Note: the PDK is modified. The flow below ran on ASAP7 with modified .lib files, in which the cells' delays, pin capacitances and power were randomly rescaled. The results are therefore not those of the original ASAP7. The other PDK files (.lef, .gds, wire RC) are unchanged.

==> src/rtl/adder_sched_pkg.sv <==
// adder_sched_pkg: shared state encoding and default sizes for the adder round-robin scheduler.
package adder_sched_pkg;
  localparam int DEF_NREQ   = 4;
  localparam int DEF_DATA_W = 16;
  typedef enum logic [1:0] {IDLE = 2'd0, ALIGN = 2'd1, WAIT = 2'd2, RESP = 2'd3} state_t;
endpackage

==> src/rtl/rr_arbiter.sv <==
// rr_arbiter: combinational pick of the first requester at or after ptr, wrapping upward.
module rr_arbiter
  import adder_sched_pkg::*;
#(
  parameter int NREQ = DEF_NREQ,
  localparam int IW = $clog2(NREQ)
) (
  input  logic [NREQ-1:0] req,
  input  logic [IW-1:0]   ptr,
  output logic [NREQ-1:0] win_oh,
  output logic [IW-1:0]   win_idx
);
  logic [IW-1:0] j;
  // Scan from farthest to nearest so the requester closest to ptr wins last.
  always_comb begin
    win_oh  = '0;
    win_idx = '0;
    j       = '0;
    for (int k = NREQ - 1; k >= 0; k--) begin
      j = ptr + IW'(k);
      if (req[j]) begin
        win_oh  = NREQ'(1) << j;
        win_idx = j;
      end
    end
  end
endmodule

==> src/rtl/adder_rr_sched.sv <==
// adder_rr_sched: shares one free-running 4-operand adder among NREQ requesters, round-robin,
// discarding the first misaligned fin and timing out a silent adder.
module adder_rr_sched
  import adder_sched_pkg::*;
#(
  parameter int NREQ    = DEF_NREQ,
  parameter int DATA_W  = DEF_DATA_W,
  parameter int TIMEOUT = 12,
  localparam int IW = $clog2(NREQ),
  localparam int CW = $clog2(TIMEOUT + 1)
) (
  input  logic                     clk,
  input  logic                     rst_n,
  input  logic [NREQ-1:0]          req,
  input  logic [NREQ*4*DATA_W-1:0] req_op,
  output logic [NREQ-1:0]          gnt,
  output logic [NREQ-1:0]          done,
  output logic [DATA_W-1:0]        resp_sum,
  output logic                     resp_err,
  output logic [DATA_W-1:0]        add_in1,
  output logic [DATA_W-1:0]        add_in2,
  output logic [DATA_W-1:0]        add_in3,
  output logic [DATA_W-1:0]        add_in4,
  input  logic [DATA_W-1:0]        add_sum,
  input  logic                     add_fin
);
  state_t                state_q, state_d;
  logic [NREQ-1:0]       gnt_q, gnt_d, done_q, done_d;
  logic [DATA_W-1:0]     sum_q, sum_d;
  logic                  err_q, err_d;
  logic [4*DATA_W-1:0]   ops_q, ops_d;
  logic [IW-1:0]         ptr_q, ptr_d;
  logic [CW-1:0]         cnt_q, cnt_d;
  logic [NREQ-1:0]       win_oh;
  logic [IW-1:0]         win_idx;
  logic                  tmo;

  rr_arbiter #(.NREQ(NREQ)) u_arb (
    .req     (req),
    .ptr     (ptr_q),
    .win_oh  (win_oh),
    .win_idx (win_idx)
  );

  // The cycle in which the TIMEOUT-th ALIGN/WAIT cycle elapses.
  assign tmo = cnt_q == CW'(TIMEOUT - 1);

  always_comb begin
    state_d = state_q;
    gnt_d   = gnt_q;
    done_d  = '0;
    sum_d   = sum_q;
    err_d   = err_q;
    ops_d   = ops_q;
    ptr_d   = ptr_q;
    cnt_d   = cnt_q;
    case (state_q)
      IDLE: if (|req) begin
        ops_d   = req_op[int'(win_idx)*4*DATA_W +: 4*DATA_W];
        gnt_d   = win_oh;
        ptr_d   = win_idx + IW'(1);
        cnt_d   = '0;
        state_d = ALIGN;
      end
      ALIGN, WAIT: begin
        cnt_d = cnt_q + CW'(1);
        if (state_q == WAIT && add_fin) begin
          sum_d   = add_sum;
          err_d   = 1'b0;
          done_d  = gnt_q;
          state_d = RESP;
        end else if (tmo) begin
          sum_d   = '0;
          err_d   = 1'b1;
          done_d  = gnt_q;
          state_d = RESP;
        end else if (add_fin) begin
          state_d = WAIT;
        end
      end
      RESP: begin
        gnt_d   = '0;
        state_d = IDLE;
      end
      default: state_d = IDLE;
    endcase
  end

  always_ff @(posedge clk or negedge rst_n)
    if (!rst_n) begin
      state_q <= IDLE;
      gnt_q   <= '0;
      done_q  <= '0;
      sum_q   <= '0;
      err_q   <= 1'b0;
      ops_q   <= '0;
      ptr_q   <= '0;
      cnt_q   <= '0;
    end else begin
      state_q <= state_d;
      gnt_q   <= gnt_d;
      done_q  <= done_d;
      sum_q   <= sum_d;
      err_q   <= err_d;
      ops_q   <= ops_d;
      ptr_q   <= ptr_d;
      cnt_q   <= cnt_d;
    end

  assign gnt      = gnt_q;
  assign done     = done_q;
  assign resp_sum = sum_q;
  assign resp_err = err_q;
  assign add_in1  = ops_q[0*DATA_W +: DATA_W];
  assign add_in2  = ops_q[1*DATA_W +: DATA_W];
  assign add_in3  = ops_q[2*DATA_W +: DATA_W];
  assign add_in4  = ops_q[3*DATA_W +: DATA_W];
endmodule

==> config.mk <==
export PLATFORM = asap7
export DESIGN_NAME = adder_rr_sched
export DESIGN_NICKNAME = d
export VERILOG_FILES = /design/src/rtl/adder_sched_pkg.sv /design/src/rtl/rr_arbiter.sv /design/src/rtl/adder_rr_sched.sv
export SDC_FILE = /design/constraint.sdc
export NUM_CORES = 1
export LEC_CHECK = 0
export BUFFER_PORTS_ARGS = -buffer_cell BUFx2_ASAP7_75t_R
export CORE_MARGIN = 1
export CORE_UTILIZATION = 49
export CORNER = TC
export CTS_CLUSTER_SIZE = 24
export DETAILED_ROUTE_END_ITERATION = 16
export PLACE_DENSITY = 0.9
export SLEW_MARGIN = 20
export SYNTH_ARGS = -nofsm -noshare
export SYNTH_HDL_FRONTEND = slang
export SYNTH_SLANG_ARGS = --single-unit
export TC_NLDM_LIB_FILES = /design/modified/asap7sc7p5t_AO_RVT_TT_nldm_211120.lib /design/modified/asap7sc7p5t_INVBUF_RVT_TT_nldm_220122.lib /design/modified/asap7sc7p5t_OA_RVT_TT_nldm_211120.lib /design/modified/asap7sc7p5t_SIMPLE_RVT_TT_nldm_211120.lib /design/modified/asap7sc7p5t_SEQ_RVT_TT_nldm_220123.lib
export TNS_END_PERCENT = 50
==> constraint.sdc <==
# times in ps, capacitances in fF
create_clock -name clk -period 310 [get_ports clk]
set_input_delay 62 -clock clk [delete_from_list [all_inputs] [get_ports clk]]
set_output_delay 62 -clock clk [all_outputs]
set_load 3 [all_outputs]
==> asap7_excerpts/config.mk <==
# Some lines of asap7/config.mk
# A value set with ?= is a default, which the design's own settings replace.
export DONT_USE_CELLS          = *x1p*_ASAP7* *xp*_ASAP7*
export DONT_USE_CELLS          += SDF* ICG*
export IO_PLACER_H             ?= M4
export IO_PLACER_V             ?= M5
export MIN_ROUTING_LAYER       ?= M2
export MIN_CLK_ROUTING_LAYER   ?= M4
export MAX_ROUTING_LAYER       ?= M7
==> asap7_excerpts/tech.lef <==
# Some lines of asap7/lef/asap7_tech_1x_201209.lef
LAYER M1
  TYPE ROUTING ;
  DIRECTION VERTICAL ;
  PITCH 0.036 ;
  WIDTH 0.018 ;
END M1
LAYER M2
  TYPE ROUTING ;
  DIRECTION HORIZONTAL ;
  WIDTH 0.018 ;
  PITCH 0.045 0.036 ;
END M2
LAYER M3
  TYPE ROUTING ;
  DIRECTION VERTICAL ;
  PITCH 0.036 ;
  WIDTH 0.018 ;
END M3
LAYER M4
  TYPE ROUTING ;
  DIRECTION HORIZONTAL ;
  PITCH 0.048 ;
  WIDTH 0.024 ;
END M4
LAYER M5
  TYPE ROUTING ;
  DIRECTION VERTICAL ;
  PITCH 0.048 ;
  WIDTH 0.024 ;
END M5
LAYER M6
  TYPE ROUTING ;
  DIRECTION HORIZONTAL ;
  PITCH 0.064 ;
  WIDTH 0.032 ;
END M6
LAYER M7
  TYPE ROUTING ;
  DIRECTION VERTICAL ;
  PITCH 0.064 ;
  WIDTH 0.032 ;
  TYPE ROUTING ;
  DIRECTION VERTICAL ;
END M7
# Some lines of asap7/lef/asap7sc7p5t_28_R_1x_220121a.lef
SITE asap7sc7p5t
  CLASS CORE ;
  SIZE 0.054 BY 0.270 ;
END asap7sc7p5t
==> asap7_excerpts/setRC.tcl <==
# Some lines of asap7/setRC.tcl
# Resistance in kohm and capacitance in fF, per um of wire. Final timing uses extracted values instead.
set_layer_rc -layer M2 -resistance 4.62311E-02 -capacitance 1.84542E-01
set_layer_rc -layer M3 -resistance 3.63251E-02 -capacitance 1.53955E-01
set_layer_rc -layer M4 -resistance 2.03083E-02 -capacitance 1.89434E-01
set_layer_rc -layer M5 -resistance 1.93005E-02 -capacitance 1.71593E-01
set_layer_rc -layer M6 -resistance 1.18619E-02 -capacitance 1.76146E-01
set_layer_rc -layer M7 -resistance 1.25311E-02 -capacitance 1.47030E-01
set_wire_rc -signal -resistance 3.23151E-02 -capacitance 1.73323E-01
set_wire_rc -clock -resistance 5.13971E-02 -capacitance 1.44549E-01
==> asap7_excerpts/modified/cells.lib <==
/* Modified .lib (not the original ASAP7 values) */
/* An excerpt, not the whole library; the values are the modified ones that the flow read. It holds,
   for a selection of cell families, the type with the most total area after synthesis of the first
   run. Some cells of the worst setup path after synthesis of the first run are included. Delay
   tables are given for some arcs of that path, cut to the rows and columns near its slews and
   loads. Where several tables fit an arc's edges, the slowest sets its delay; tables that set no
   delay on this path are left out. The other tables are samples, cut to their first index points.
   All files have the units and conditions of the first. Other cells, attributes and tables are
   omitted. */
/* /design/modified/asap7sc7p5t_AO_RVT_TT_nldm_211120.lib (modified) */
library (asap7sc7p5t_AO_RVT_TT_nldm_211120) {
  delay_model : table_lookup;
  capacitive_load_unit (1,ff);
  leakage_power_unit : "1pW";
  time_unit : "1ps";
  voltage_unit : "1V";
  input_threshold_pct_fall : 50;
  input_threshold_pct_rise : 50;
  nom_voltage : 0.7;
  output_threshold_pct_fall : 50;
  output_threshold_pct_rise : 50;
  slew_lower_threshold_pct_fall : 10;
  slew_lower_threshold_pct_rise : 10;
  slew_upper_threshold_pct_fall : 90;
  slew_upper_threshold_pct_rise : 90;
  lu_table_template (delay_template_7x7_x1) {
    variable_1 : input_net_transition;
    variable_2 : total_output_net_capacitance;
  }
  power_lut_template (power_template_7x7_x1) {
    variable_1 : input_transition_time;
    variable_2 : total_output_net_capacitance;
  }
  cell (AO221x1_ASAP7_75t_R) {
    area : 0.1458;
    leakage_power () {
      value : 111.427;
    }
    pin (Y) {
      direction : output;
      function : "(A1 * A2) + (B1 * B2) + (C)";
      timing () {
        related_pin : "C";
        timing_sense : positive_unate;
        timing_type : combinational;
        when : "(A1 * !A2 * !B1 * !B2)";
        cell_rise (delay_template_7x7_x1) {
          index_1 ("20, 40");
          index_2 ("0.72, 1.44, 2.88, 5.76");
          values ( \
            "16.7174, 19.074, 23.4258, 31.8343", \
            "20.8154, 23.2145, 27.6062, 36.0237" \
          );
        }
      }
      internal_power () {
        related_pin : "C";
        when : "(!A1 * !A2 * !B1 * !B2)";
        rise_power (power_template_7x7_x1) {
          index_1 ("5, 10, 20");
          index_2 ("0.72, 1.44, 2.88");
          values ( \
            "0.1218, 0.126697, 0.131295", \
            "0.118874, 0.123561, 0.128482", \
            "0.113181, 0.116509, 0.120268" \
          );
        }
      }
    }
    pin (A1) {
      direction : input;
      capacitance : 0.556854;
    }
    pin (A2) {
      direction : input;
      capacitance : 0.516375;
    }
    pin (B1) {
      direction : input;
      capacitance : 0.611046;
    }
    pin (B2) {
      direction : input;
      capacitance : 0.572246;
    }
    pin (C) {
      direction : input;
      capacitance : 0.568356;
    }
  }
}
/* /design/modified/asap7sc7p5t_INVBUF_RVT_TT_nldm_220122.lib (modified) */
library (asap7sc7p5t_INVBUF_RVT_TT_nldm_211120) {
  lu_table_template (delay_template_7x7_x1) {
    variable_1 : input_net_transition;
    variable_2 : total_output_net_capacitance;
  }
  cell (BUFx2_ASAP7_75t_R) {
    area : 0.0729;
    leakage_power () {
      value : 154.161;
    }
    pin (Y) {
      direction : output;
      function : "A";
    }
    pin (A) {
      direction : input;
      capacitance : 0.678534;
    }
  }
  cell (BUFx3_ASAP7_75t_R) {
    area : 0.08748;
    pin (Y) {
      direction : output;
      function : "A";
      timing () {
        related_pin : "A";
        timing_sense : positive_unate;
        timing_type : combinational;
        cell_rise (delay_template_7x7_x1) {
          index_1 ("5, 10, 20");
          index_2 ("2.88, 5.76");
          values ( \
            "18.0979, 22.4036", \
            "19.8932, 24.1962", \
            "23.226, 27.5002" \
          );
        }
        cell_fall (delay_template_7x7_x1) {
          index_1 ("5, 10");
          index_2 ("5.76, 11.52");
          values ( \
            "23.0779, 29.8609", \
            "24.8101, 31.6161" \
          );
        }
      }
    }
    pin (A) {
      direction : input;
      capacitance : 0.799579;
    }
  }
  cell (BUFx6f_ASAP7_75t_R) {
    area : 0.1458;
    pin (Y) {
      direction : output;
      function : "A";
      timing () {
        related_pin : "A";
        timing_sense : positive_unate;
        timing_type : combinational;
        cell_rise (delay_template_7x7_x1) {
          index_1 ("10, 20, 40");
          index_2 ("5.76, 11.52");
          values ( \
            "19.2131, 23.5569", \
            "22.5748, 26.9006", \
            "27.7345, 32.1078" \
          );
        }
      }
    }
    pin (A) {
      direction : input;
      capacitance : 1.52764;
    }
  }
  cell (INVx1_ASAP7_75t_R) {
    area : 0.04374;
    leakage_power () {
      value : 41.4386;
    }
    pin (Y) {
      direction : output;
      function : "!A";
      timing () {
        related_pin : "A";
        timing_sense : negative_unate;
        timing_type : combinational;
        cell_rise (delay_template_7x7_x1) {
          index_1 ("5, 10, 20");
          index_2 ("0.72, 1.44, 2.88");
          values ( \
            "6.21643, 8.85712, 14.018", \
            "7.82942, 10.4543, 15.5816", \
            "10.4339, 13.7417, 19.0481" \
          );
        }
      }
    }
    pin (A) {
      direction : input;
      capacitance : 0.632327;
    }
  }
}
/* /design/modified/asap7sc7p5t_OA_RVT_TT_nldm_211120.lib (modified) */
library (asap7sc7p5t_OA_RVT_TT_nldm_211120) {
  lu_table_template (delay_template_7x7_x1) {
    variable_1 : input_net_transition;
    variable_2 : total_output_net_capacitance;
  }
  power_lut_template (power_template_7x7_x1) {
    variable_1 : input_transition_time;
    variable_2 : total_output_net_capacitance;
  }
  cell (OA211x2_ASAP7_75t_R) {
    area : 0.11664;
    leakage_power () {
      value : 172.706;
    }
    pin (Y) {
      direction : output;
      function : "(A1 * B * C) + (A2 * B * C)";
      timing () {
        related_pin : "C";
        timing_sense : positive_unate;
        timing_type : combinational;
        when : "(A1 * !A2 * B)";
        cell_rise (delay_template_7x7_x1) {
          index_1 ("5, 10");
          index_2 ("1.44, 2.88");
          values ( \
            "14.984, 17.2635", \
            "15.5641, 17.8485" \
          );
        }
      }
      internal_power () {
        related_pin : "C";
        when : "(!A1 * A2 * B)";
        rise_power (power_template_7x7_x1) {
          index_1 ("5, 10, 20");
          index_2 ("1.44, 2.88, 5.76");
          values ( \
            "0.321114, 0.331661, 0.345138", \
            "0.31775, 0.328536, 0.342938", \
            "0.315355, 0.325313, 0.338849" \
          );
        }
      }
    }
    pin (A1) {
      direction : input;
      capacitance : 0.497854;
    }
    pin (A2) {
      direction : input;
      capacitance : 0.527246;
    }
    pin (B) {
      direction : input;
      capacitance : 0.401688;
    }
    pin (C) {
      direction : input;
      capacitance : 0.412543;
    }
  }
}
/* /design/modified/asap7sc7p5t_SIMPLE_RVT_TT_nldm_211120.lib (modified) */
library (asap7sc7p5t_SIMPLE_RVT_TT_nldm_211120) {
  lu_table_template (delay_template_7x7_x1) {
    variable_1 : input_net_transition;
    variable_2 : total_output_net_capacitance;
  }
  cell (AND2x2_ASAP7_75t_R) {
    area : 0.08748;
    leakage_power () {
      value : 136.305;
    }
    pin (Y) {
      direction : output;
      function : "(A * B)";
      timing () {
        related_pin : "A";
        timing_sense : positive_unate;
        timing_type : combinational;
        cell_rise (delay_template_7x7_x1) {
          index_1 ("5, 10, 20");
          index_2 ("1.44, 2.88, 5.76");
          values ( \
            "12.754, 15.1059, 19.192", \
            "13.5491, 15.8938, 19.9956", \
            "15.0643, 17.405, 21.4963" \
          );
        }
      }
    }
    pin (A) {
      direction : input;
      capacitance : 0.691156;
    }
    pin (B) {
      direction : input;
      capacitance : 0.75264;
    }
  }
  cell (NAND2x1_ASAP7_75t_R) {
    area : 0.08748;
    leakage_power () {
      value : 74.8131;
    }
    pin (Y) {
      direction : output;
      function : "(!A) + (!B)";
    }
    pin (A) {
      direction : input;
      capacitance : 1.28724;
    }
    pin (B) {
      direction : input;
      capacitance : 1.28743;
    }
  }
  cell (NAND3x2_ASAP7_75t_R) {
    area : 0.2916;
    pin (Y) {
      direction : output;
      function : "(!A) + (!B) + (!C)";
      timing () {
        related_pin : "C";
        timing_sense : negative_unate;
        timing_type : combinational;
        cell_rise (delay_template_7x7_x1) {
          index_1 ("10, 20, 40");
          index_2 ("5.76, 11.52");
          values ( \
            "17.5547, 25.6453", \
            "19.9853, 28.082", \
            "25.1936, 33.3306" \
          );
        }
      }
    }
    pin (A) {
      direction : input;
      capacitance : 3.43699;
    }
    pin (B) {
      direction : input;
      capacitance : 3.35968;
    }
    pin (C) {
      direction : input;
      capacitance : 3.10007;
    }
  }
  cell (NOR2x1_ASAP7_75t_R) {
    area : 0.08748;
    leakage_power () {
      value : 99.296;
    }
    pin (Y) {
      direction : output;
      function : "(!A * !B)";
      timing () {
        related_pin : "A";
        timing_sense : negative_unate;
        timing_type : combinational;
        cell_rise (delay_template_7x7_x1) {
          index_1 ("5, 10, 20");
          index_2 ("0.72, 1.44");
          values ( \
            "8.83134, 11.501", \
            "10.2621, 12.9529", \
            "12.5337, 15.5278" \
          );
        }
      }
    }
    pin (A) {
      direction : input;
      capacitance : 1.16158;
    }
    pin (B) {
      direction : input;
      capacitance : 1.17993;
    }
  }
  cell (OR4x1_ASAP7_75t_R) {
    area : 0.10206;
    leakage_power () {
      value : 64.8436;
    }
    pin (Y) {
      direction : output;
      function : "(A) + (B) + (C) + (D)";
      timing () {
        related_pin : "B";
        timing_sense : positive_unate;
        timing_type : combinational;
        cell_fall (delay_template_7x7_x1) {
          index_1 ("10, 20, 40");
          index_2 ("2.88, 5.76");
          values ( \
            "27.6175, 34.2395", \
            "28.9192, 35.5463", \
            "31.7196, 38.3394" \
          );
        }
      }
    }
    pin (A) {
      direction : input;
      capacitance : 0.900224;
    }
    pin (B) {
      direction : input;
      capacitance : 0.833301;
    }
    pin (C) {
      direction : input;
      capacitance : 0.827143;
    }
    pin (D) {
      direction : input;
      capacitance : 0.85652;
    }
  }
  cell (TIEHIx1_ASAP7_75t_R) {
    area : 0.04374;
    leakage_power () {
      value : 0.964516;
    }
    pin (H) {
      direction : output;
      function : "1";
    }
  }
  cell (XNOR2x2_ASAP7_75t_R) {
    area : 0.16038;
    leakage_power () {
      value : 262.556;
    }
    pin (Y) {
      direction : output;
      function : "(A * B) + (!A * !B)";
      timing () {
        related_pin : "A";
        timing_sense : positive_unate;
        timing_type : combinational;
        when : "B";
        cell_rise (delay_template_7x7_x1) {
          index_1 ("5, 10");
          index_2 ("1.44, 2.88, 5.76");
          values ( \
            "16.7581, 19.5862, 24.4431", \
            "17.6417, 20.4695, 25.3273" \
          );
        }
      }
    }
    pin (A) {
      direction : input;
      capacitance : 1.18664;
    }
    pin (B) {
      direction : input;
      capacitance : 1.14722;
    }
  }
}
/* /design/modified/asap7sc7p5t_SEQ_RVT_TT_nldm_220123.lib (modified) */
library (asap7sc7p5t_SEQ_RVT_TT_nldm_220123) {
  lu_table_template (delay_template_7x7) {
    variable_1 : input_net_transition;
    variable_2 : total_output_net_capacitance;
  }
  power_lut_template (passive_power_template_7x1) {
    variable_1 : input_transition_time;
  }
  cell (DFFASRHQNx1_ASAP7_75t_R) {
    area : 0.37908;
    leakage_power () {
      value : 389.549;
    }
    pin (QN) {
      direction : output;
      function : "IQN";
      timing () {
        related_pin : "CLK";
        timing_sense : non_unate;
        timing_type : rising_edge;
        cell_rise (delay_template_7x7) {
          index_1 ("5, 10");
          index_2 ("0.72, 1.44, 2.88");
          values ( \
            "49.2346, 54.2137, 62.4015", \
            "50.8903, 55.8678, 64.0612" \
          );
        }
      }
    }
    pin (CLK) {
      direction : input;
      capacitance : 0.499931;
      internal_power () {
        when : "(!D * !RESETN * !SETN * !QN)";
        rise_power (passive_power_template_7x1) {
          index_1 ("5, 10, 20");
          values ( \
            "0.245653, 0.242979, 0.23849" \
          );
        }
      }
    }
    pin (D) {
      direction : input;
      capacitance : 0.606613;
    }
    pin (RESETN) {
      direction : input;
      capacitance : 0.798973;
    }
    pin (SETN) {
      direction : input;
      capacitance : 1.16581;
    }
    ff (IQN,IQNN) {
      clear : "!SETN";
      clocked_on : "CLK";
      next_state : "!D";
      preset : "!RESETN";
    }
  }
}
(results with the modified .lib)
The excerpt's cells in the synthesized netlist of the first run
- cells by type (library cell ; number ; total area (um2)):
    DFFASRHQNx1 ; 97 ; 36.771
    AO221x1 ; 130 ; 18.954
    OA211x2 ; 64 ; 7.465
    AND2x2 ; 66 ; 5.774
    INVx1 ; 98 ; 4.287
    BUFx2 ; 54 ; 3.937
    BUFx6f ; 9 ; 1.312
    NOR2x1 ; 10 ; 0.875
    BUFx3 ; 9 ; 0.787
    NAND2x1 ; 5 ; 0.437
    OR4x1 ; 4 ; 0.408
    NAND3x2 ; 1 ; 0.292
    XNOR2x2 ; 1 ; 0.160
    TIEHIx1 ; 1 ; 0.044
    types not in the excerpt (18) ; 137 ; 15.557
    all cells ; 686 ; 97.059

Slew, load and delay along the worst setup path after synthesis of the first run
No wires, ideal clock.
- path kind: input to register
- arrival at the input port: 62.0 ps
- arc by arc (library cell ; pins ; edges ; input transition (ps) ; load capacitance (fF) ; arc delay (ps) ; output arrival (ps)):
    BUFx3 ; A to Y ; fall to fall ; 0.0 ; 7.73 ; 23.7 ; 85.7
    OR4x1 ; B to Y ; fall to fall ; 22.2 ; 4.39 ; 32.7 ; 118.4
    NAND3x2 ; C to Y ; fall to rise ; 23.0 ; 8.24 ; 24.3 ; 142.6
    AO221x1 ; C to Y ; rise to rise ; 38.5 ; 1.53 ; 23.2 ; 165.8
    BUFx6f ; A to Y ; rise to rise ; 14.8 ; 7.04 ; 21.8 ; 187.6
    BUFx3 ; A to Y ; rise to rise ; 15.0 ; 5.61 ; 25.6 ; 213.2
    AO221x1 ; C to Y ; rise to rise ; 21.0 ; 0.41 ; 15.9 ; 229.1
    OA211x2 ; C to Y ; rise to rise ; 8.2 ; 0.61 ; 14.0 ; 243.1
- data arrival time: 243.1 ps
- required time: 292.4 ps
- path slack: 49.2 ps

(results with the modified .lib)
==> impl_metrics.csv, run 1 <==
group,metric,value,unit
logic_synthesis,ys_types,32,
cts,cts_made_buffers,9,
worst_setup_path,crit_type,"reg -> reg",
global_routing,track_usage,0.142,
final_layout,mostFrequentLayoutCell,"BUFx2",
cts,htree_levels,3,
cts,cts_root_buf,"BUFx4",
cts,cts.reportedPaths.clkPinSlew,37,ps
worst_setup_path,worstPathBufferInverterCount,2,
sta,finalSetupViolCount,0,
logic_synthesis,synth_area_leaders,"DFFASRHQNx1 (38%), AO221x1 (20%), OA211x2 (7.7%)",
logic_synthesis,yosysSeqAreaShare,0.379,
cts,clockBufferDepth,2,
pwr,p_leak,98.2,nW
final_layout,nNetsFinal,1404,
cts,postCtsSetupBuffers,0,
flow_run,max_cap_violations,0,
die,die_area,258,µm²
worst_setup_path,endpoint_kind,"register",
routing,avgRoutedWirePerCell,2.53,µm
logic_synthesis,syn_avg_cell_area,0.141,µm²
logic_synthesis,synth_area,97.1,µm²
worst_setup_path,start_kind,"register",
routing,vias,9629,
sta,slew_violations,0,
final_layout,syn_to_final_growth,34.8,%
worst_setup_path,cpPeakStageDelay,82,ps
min_path,holdPathStages,2,
worst_setup_path,critPathTopFamily,"compound AO/OA/AOI/OAI gates",
min_path,hold_path_class,"in -> reg",
routing,wirelength,3.12,mm
routing,wl_m4,579,µm
cts,cts_sinks,97,
cts,cts_tree,"built",
logic_synthesis,yosysTopAreaCell,"DFFASRHQNx1",
sta,layout_min_cycle_time,296,ps
die,io_pins,368,
worst_setup_path,r2r-end,"ops_q[26]",
sta,relSlewSlack,0.417,
worst_setup_path,worst_ep_arrival_time,355,ps
die,die_h,16.1,µm
global_routing,overflow,0,
logic_synthesis,synthCells,686,
place,hpwl,2.30,mm
routing,post_drt_via_cell_ratio,7.82,
sta,rsz0062_at_grt,"no",
run_status,outcome,"completed",
pwr,peakVddDrop,5.98,mV
worst_setup_path,slowest_stage,"DFFASRHQNx1",
cts,insertion_delay,73,ps
sta,fin_worst_skew,5.91,ps
min_path,min_from,"req[3]",
final_layout,n_antenna_cell,0,
global_routing,grt_pass1_vias,8930,
global_routing,grt_max_degree,70,
sta,fin_setup_tns,0,ps
min_path,min_to,"gnt[3]",
logic_synthesis,ys_ff_latch,97,
sta,worst_slew_pin_slew,187,ps
place,gp_congestion,0.601,
die,coreArea,193,µm²
sta,fin_crit_sh,0.955,
worst_setup_path,path_cells,"INVx2 > AO21x1 > AO221x2 > BUFx3 > AO221x1 > OA211x2",
sta,clock.fmax,3380,MHz
final_layout,layout_common_cells,"BUFx2 (384), AO221x1 (130), INVx1 (97), DFFASRHQNx1 (97), TIEHIx1 (97)",
routing,m3_length,1.36,mm
worst_setup_path,r2r_cells,6,
logic_synthesis,synth_top_area_share,0.379,
sta,hold_viol_final,0,
routing,drc,0,
worst_setup_path,required,369,ps
global_routing,grt_pass1_wl,4.72,mm
final_layout,design_area,131,µm²
logic_synthesis,ys_async_sr_fraction,1.00,
pwr,power.density,21600,nW/µm²
cts,cts_resized,0,
place,numPortBuffers,367,
routing,ant_nets,0,
worst_setup_path,crit_fanout,18,
routing,detail_route.iter0.violations,380,
worst_setup_path,timing.rr.start,"ptr_q[1]",
logic_synthesis,synth-main-ff-cell,"DFFASRHQNx1",
logic_synthesis,yosys_warnings,1,
worst_setup_path,reg2reg_slack,14,ps
final_layout,drive_above_1_share,0.563,
die,placementRows,51,
routing,wl_m2,844,µm
die,die_w,16.1,µm
place,dpl_cell_area,127,µm²
die,initial_utilization,0.502,
routing,firstDrtPassIters,5,
## what timing repair did
action | in CTS | in global routing
hold buffers | 17 | 1
hold endpoints to repair | 30 | 5
endpoints found under the setup margin | 0 | 0
## cells in the mapped netlist (2+ instances only)
cell type and instances:
AND2x2 66, AND3x1 5, AO21x1 16, AO221x1 130, AO22x1 2, AO32x1 19, AOI21x1 3, AOI22x1 3
BUFx12f 6, BUFx2 54, BUFx3 9, BUFx6f 9, DFFASRHQNx1 97, INVx1 98, INVx2 2, NAND2x1 5
NOR2x1 10, OA211x2 64, OA21x2 69, OAI21x1 2, OR3x1 3, OR4x1 4
## per-layer routing
layer	vias up	GRT usage	share of wire
M6	0	0	0
M5	0	0.0900	0.10
M3	1193	0.257	0.44
M7	-	0	0
M2	4784	0.309	0.27
M4	290	0.0512	0.19
M1	3362	-	-
## flip-flops by register name, indices dropped and copies added, names as in the netlist
signal,cells
ptr_q,2
resp_sum,16
cnt_q,4
ops_q,64
done,4
resp_err,1
state_q,2
gnt,4
## worst max path at each step
stage	slack [ps]	startpoint	cells after the start	to
after global placement	23	req[0]	7	ops_q[39]
after CTS	22	ptr_q[1]	6	ops_q[26]
after floorplan	49	req[2]	8	ops_q[10]
after global routing	7	ptr_q[1]	6	ops_q[26]
final	14	ptr_q[1]	6	ops_q[26]
after detailed placement	22	req[0]	7	ops_q[39]
## area by class of cell
type                            instances  area, µm²
Timing Repair Buffer                  411       31.5
Fill cell                             959       62.5
Sequential cell                        97       36.8
Tie cell                               97       4.24
Inverter                              100       4.42
Tap cell                              102       2.97
Clock buffer                           10       1.36
Clock inverter                          6       1.53
Multi-Input combinational cell        409       48.1
## worst register-to-register path, delay by kind of cell (launching register included)
family	cells	stage delay (ps)
AO/OA/AOI/OAI	4	117
buffers and inverters	2	83
flip-flops	1	82
## stage by stage
stage | worst slack (ps) | instances | total power, W | hold slack, ps | util
after floorplan | 49.2 | 782 | 0.00224 | 41.7 | -
after global placement | 23.4 | 1198 | 0.00254 | 55.1 | 0.655
after detailed placement | 22.1 | 1198 | 0.00256 | 55.5 | 0.655
after CTS | 22.0 | 1231 | 0.00282 | 0.569 | 0.677
after global routing | 7.02 | 1232 | 0.00291 | 7.74 | 0.677
final | 13.9 | 1232 | 0.00283 | 13.2 | 0.677
## kinds of logic after synthesis
family | after synthesis | synth area share
DFF | 97 | 0.379
buffers and inverters | 179 | 0.125
other | 1 | 0.000451
and+or+nand+nor | 95 | 0.0889
xor gates and xnor gates | 2 | 0.00330
AOI/OAI and AO/OA | 312 | 0.403
## report_power, final
| part | leakage (nW) | internal, W | switching (W) |
|---|---|---|---|
| combinational | 71.9 | 0.000991 | 0.000895 |
| sequential | 23.5 | 0.000591 | 0.0000855 |
| clock | 2.84 | 0.0000981 | 0.000165 |
No activity file was read; power rests on OpenSTA's default activity.
==> run 2: changes to the inputs <==
==> constraint.sdc (replaced) <==
# times in ps, capacitances in fF
create_clock -name clk -period 310 [get_ports clk]
set_input_delay 31 -clock clk [delete_from_list [all_inputs] [get_ports clk]]
set_output_delay 31 -clock clk [all_outputs]
set_load 3 [all_outputs]
(results with the modified .lib)
==> run 2 against run 1 <==
Critical path depth grew 1. Sequential cell count unchanged. Clock power about the same. Sequential share of layout area fell by 3.8 points. Utilization is 10 points higher. Largest cell class is now buffers.
==> impl_metrics.csv, run 2 (synthesized netlist as in run 1, its figures left out) <==
group,metric,value,unit
routing,drc,0,
worst_setup_path,worstPathBufferInverterCount,2,
global_routing,grt_max_degree,98,
routing,wirelength,3.99,mm
routing,wl_m2,951,µm
sta,worst_slew_pin_slew,232,ps
pwr,p_leak,120,nW
cts,insertion_delay,75,ps
worst_setup_path,path_cells,"BUFx3 > AND2x4 > AO21x1 > AO221x2 > BUFx6f > AO221x1 > OA211x2",
worst_setup_path,cpPeakStageDelay,76,ps
place,numPortBuffers,367,
cts,cts_tree,"built",
routing,post_drt_via_cell_ratio,7.80,
die,die_w,16.1,µm
place,gp_congestion,0.597,
sta,rsz0062_at_grt,"no",
global_routing,grt_pass1_wl,5.58,mm
worst_setup_path,required,381,ps
cts,cts_resized,0,
min_path,hold_path_class,"in -> reg",
cts,cts_root_buf,"BUFx4",
routing,detail_route.iter0.violations,522,
final_layout,largest_register_ffs,64,
worst_setup_path,slowest_stage,"DFFASRHQNx1",
worst_setup_path,start_kind,"register",
cts,cts_made_buffers,9,
final_layout,syn_to_final_growth,55.7,%
final_layout,largest-register,"ops_q",
sta,slew_violations,0,
worst_setup_path,crit_type,"reg -> reg",
pwr,peakVddDrop,7.23,mV
sta,relSlewSlack,0.275,
worst_setup_path,endpoint_kind,"register",
flow_run,max_cap_violations,0,
routing,ant_nets,0,
die,io_pins,368,
sta,layout_min_cycle_time,298,ps
sta,hold_viol_final,0,
final_layout,n_antenna_cell,0,
sta,finalSetupViolCount,0,
worst_setup_path,reg2reg_slack,12,ps
worst_setup_path,worst_ep_arrival_time,370,ps
die,placementRows,51,
routing,m3_length,1.97,mm
worst_setup_path,critPathTopFamily,"compound AO/OA/AOI/OAI gates",
die,die_area,258,µm²
routing,avgRoutedWirePerCell,2.63,µm
final_layout,mostFrequentLayoutCell,"BUFx2",
final_layout,drive_above_1_share,0.651,
die,initial_utilization,0.502,
cts,clockBufferDepth,2,
final_layout,nNetsFinal,1688,
sta,fin_setup_tns,0,ps
routing,firstDrtPassIters,5,
global_routing,track_usage,0.169,
routing,wl_m4,724,µm
sta,clock.fmax,3350,MHz
place,hpwl,2.22,mm
sta,fin_crit_sh,0.963,
sta,fin_worst_skew,7.27,ps
global_routing,overflow,0,
die,coreArea,193,µm²
final_layout,layout_common_cells,"BUFx2 (672), AO221x1 (130), INVx1 (97), DFFASRHQNx1 (97), TIEHIx1 (97)",
pwr,p_total,0.00302,W
cts,htree_levels,3,
routing,vias,11800,
cts,cts_sinks,97,
run_status,outcome,"completed",
pwr,power.density,20000,nW/µm²
die,die_h,16.1,µm
cts,cts.reportedPaths.clkPinSlew,37,ps
global_routing,grt_pass1_vias,10400,
worst_setup_path,crit_fanout,34,
[run 2: final cells by class]
class | instances | area (µm²)
Sequential cell | 97 | 36.8
Fill cell | 696 | 42.2
Clock buffer | 10 | 1.36
Tie cell | 97 | 4.24
Tap cell | 102 | 2.97
Clock inverter | 6 | 1.53
Multi-Input combinational cell | 409 | 48.1
Timing Repair Buffer | 695 | 51.8
Inverter | 100 | 4.42
[run 2: routing by layer]
metal / up-vias / GRT usage / share of wire
M7: - / 0 / 0.00075
M6: 2 / 0 / 0.00025
M5: 4 / 0.0789 / 0.083
M4: 367 / 0.0545 / 0.18
M3: 1737 / 0.355 / 0.49
M2: 5785 / 0.338 / 0.24
M1: 3930 / - / -
[run 2: per-stage QoR]
| step | worst slack, ps | hold WS [ps] | area [µm²] | util | std cells |
|---|---|---|---|---|---|
| final | 11.6 | 3.86 | 151 | 0.782 | 1516 |
| after global routing | 5.26 | 0.123 | 151 | 0.782 | 1516 |
| after CTS | 5.70 | -7.43 | 146 | 0.758 | 1452 |
| after detailed placement | 21.7 | 53.5 | 126 | 0.651 | 1193 |
| after global placement | 24.5 | 53.3 | 126 | 0.651 | 1193 |
| after floorplan | 49.7 | 10.7 | 101 | - | 782 |
[run 2: worst register-to-register path, delay by kind of cell, from the launching register on]
family | cells | stage delay [ps]
AO/OA/AOI/OAI | 4 | 133
flip-flops | 1 | 76
AND/OR/NAND/NOR | 1 | 15
buffers and inverters | 2 | 71
[run 2: path summary, 6_finish.rpt]
kind	cells after the start	start	endpoint
setup / recovery	7	ptr_q[1]	ops_q[43]
hold / removal	4	req_op[44]	ops_q[44]
setup reg to reg	7	ptr_q[1]	ops_q[43]
hold reg to reg	1	gnt[1]	done[1]
max in group asynchronous	4	rst_n	ops_q[43]
min in group asynchronous	4	rst_n	ops_q[14]
[run 2: repair_timing]
action | in CTS | in global routing
hold buffers | 243 | 63
setup buffers | 0 | 1
setup endpoints to repair | 0 | 47
hold endpoints to repair | 104 | 58
[run 2: power by group]
group | internal (W) | switching [W]
clock | 0.0000981 | 0.000168
sequential | 0.000591 | 0.0000917
combinational | 0.00107 | 0.000993
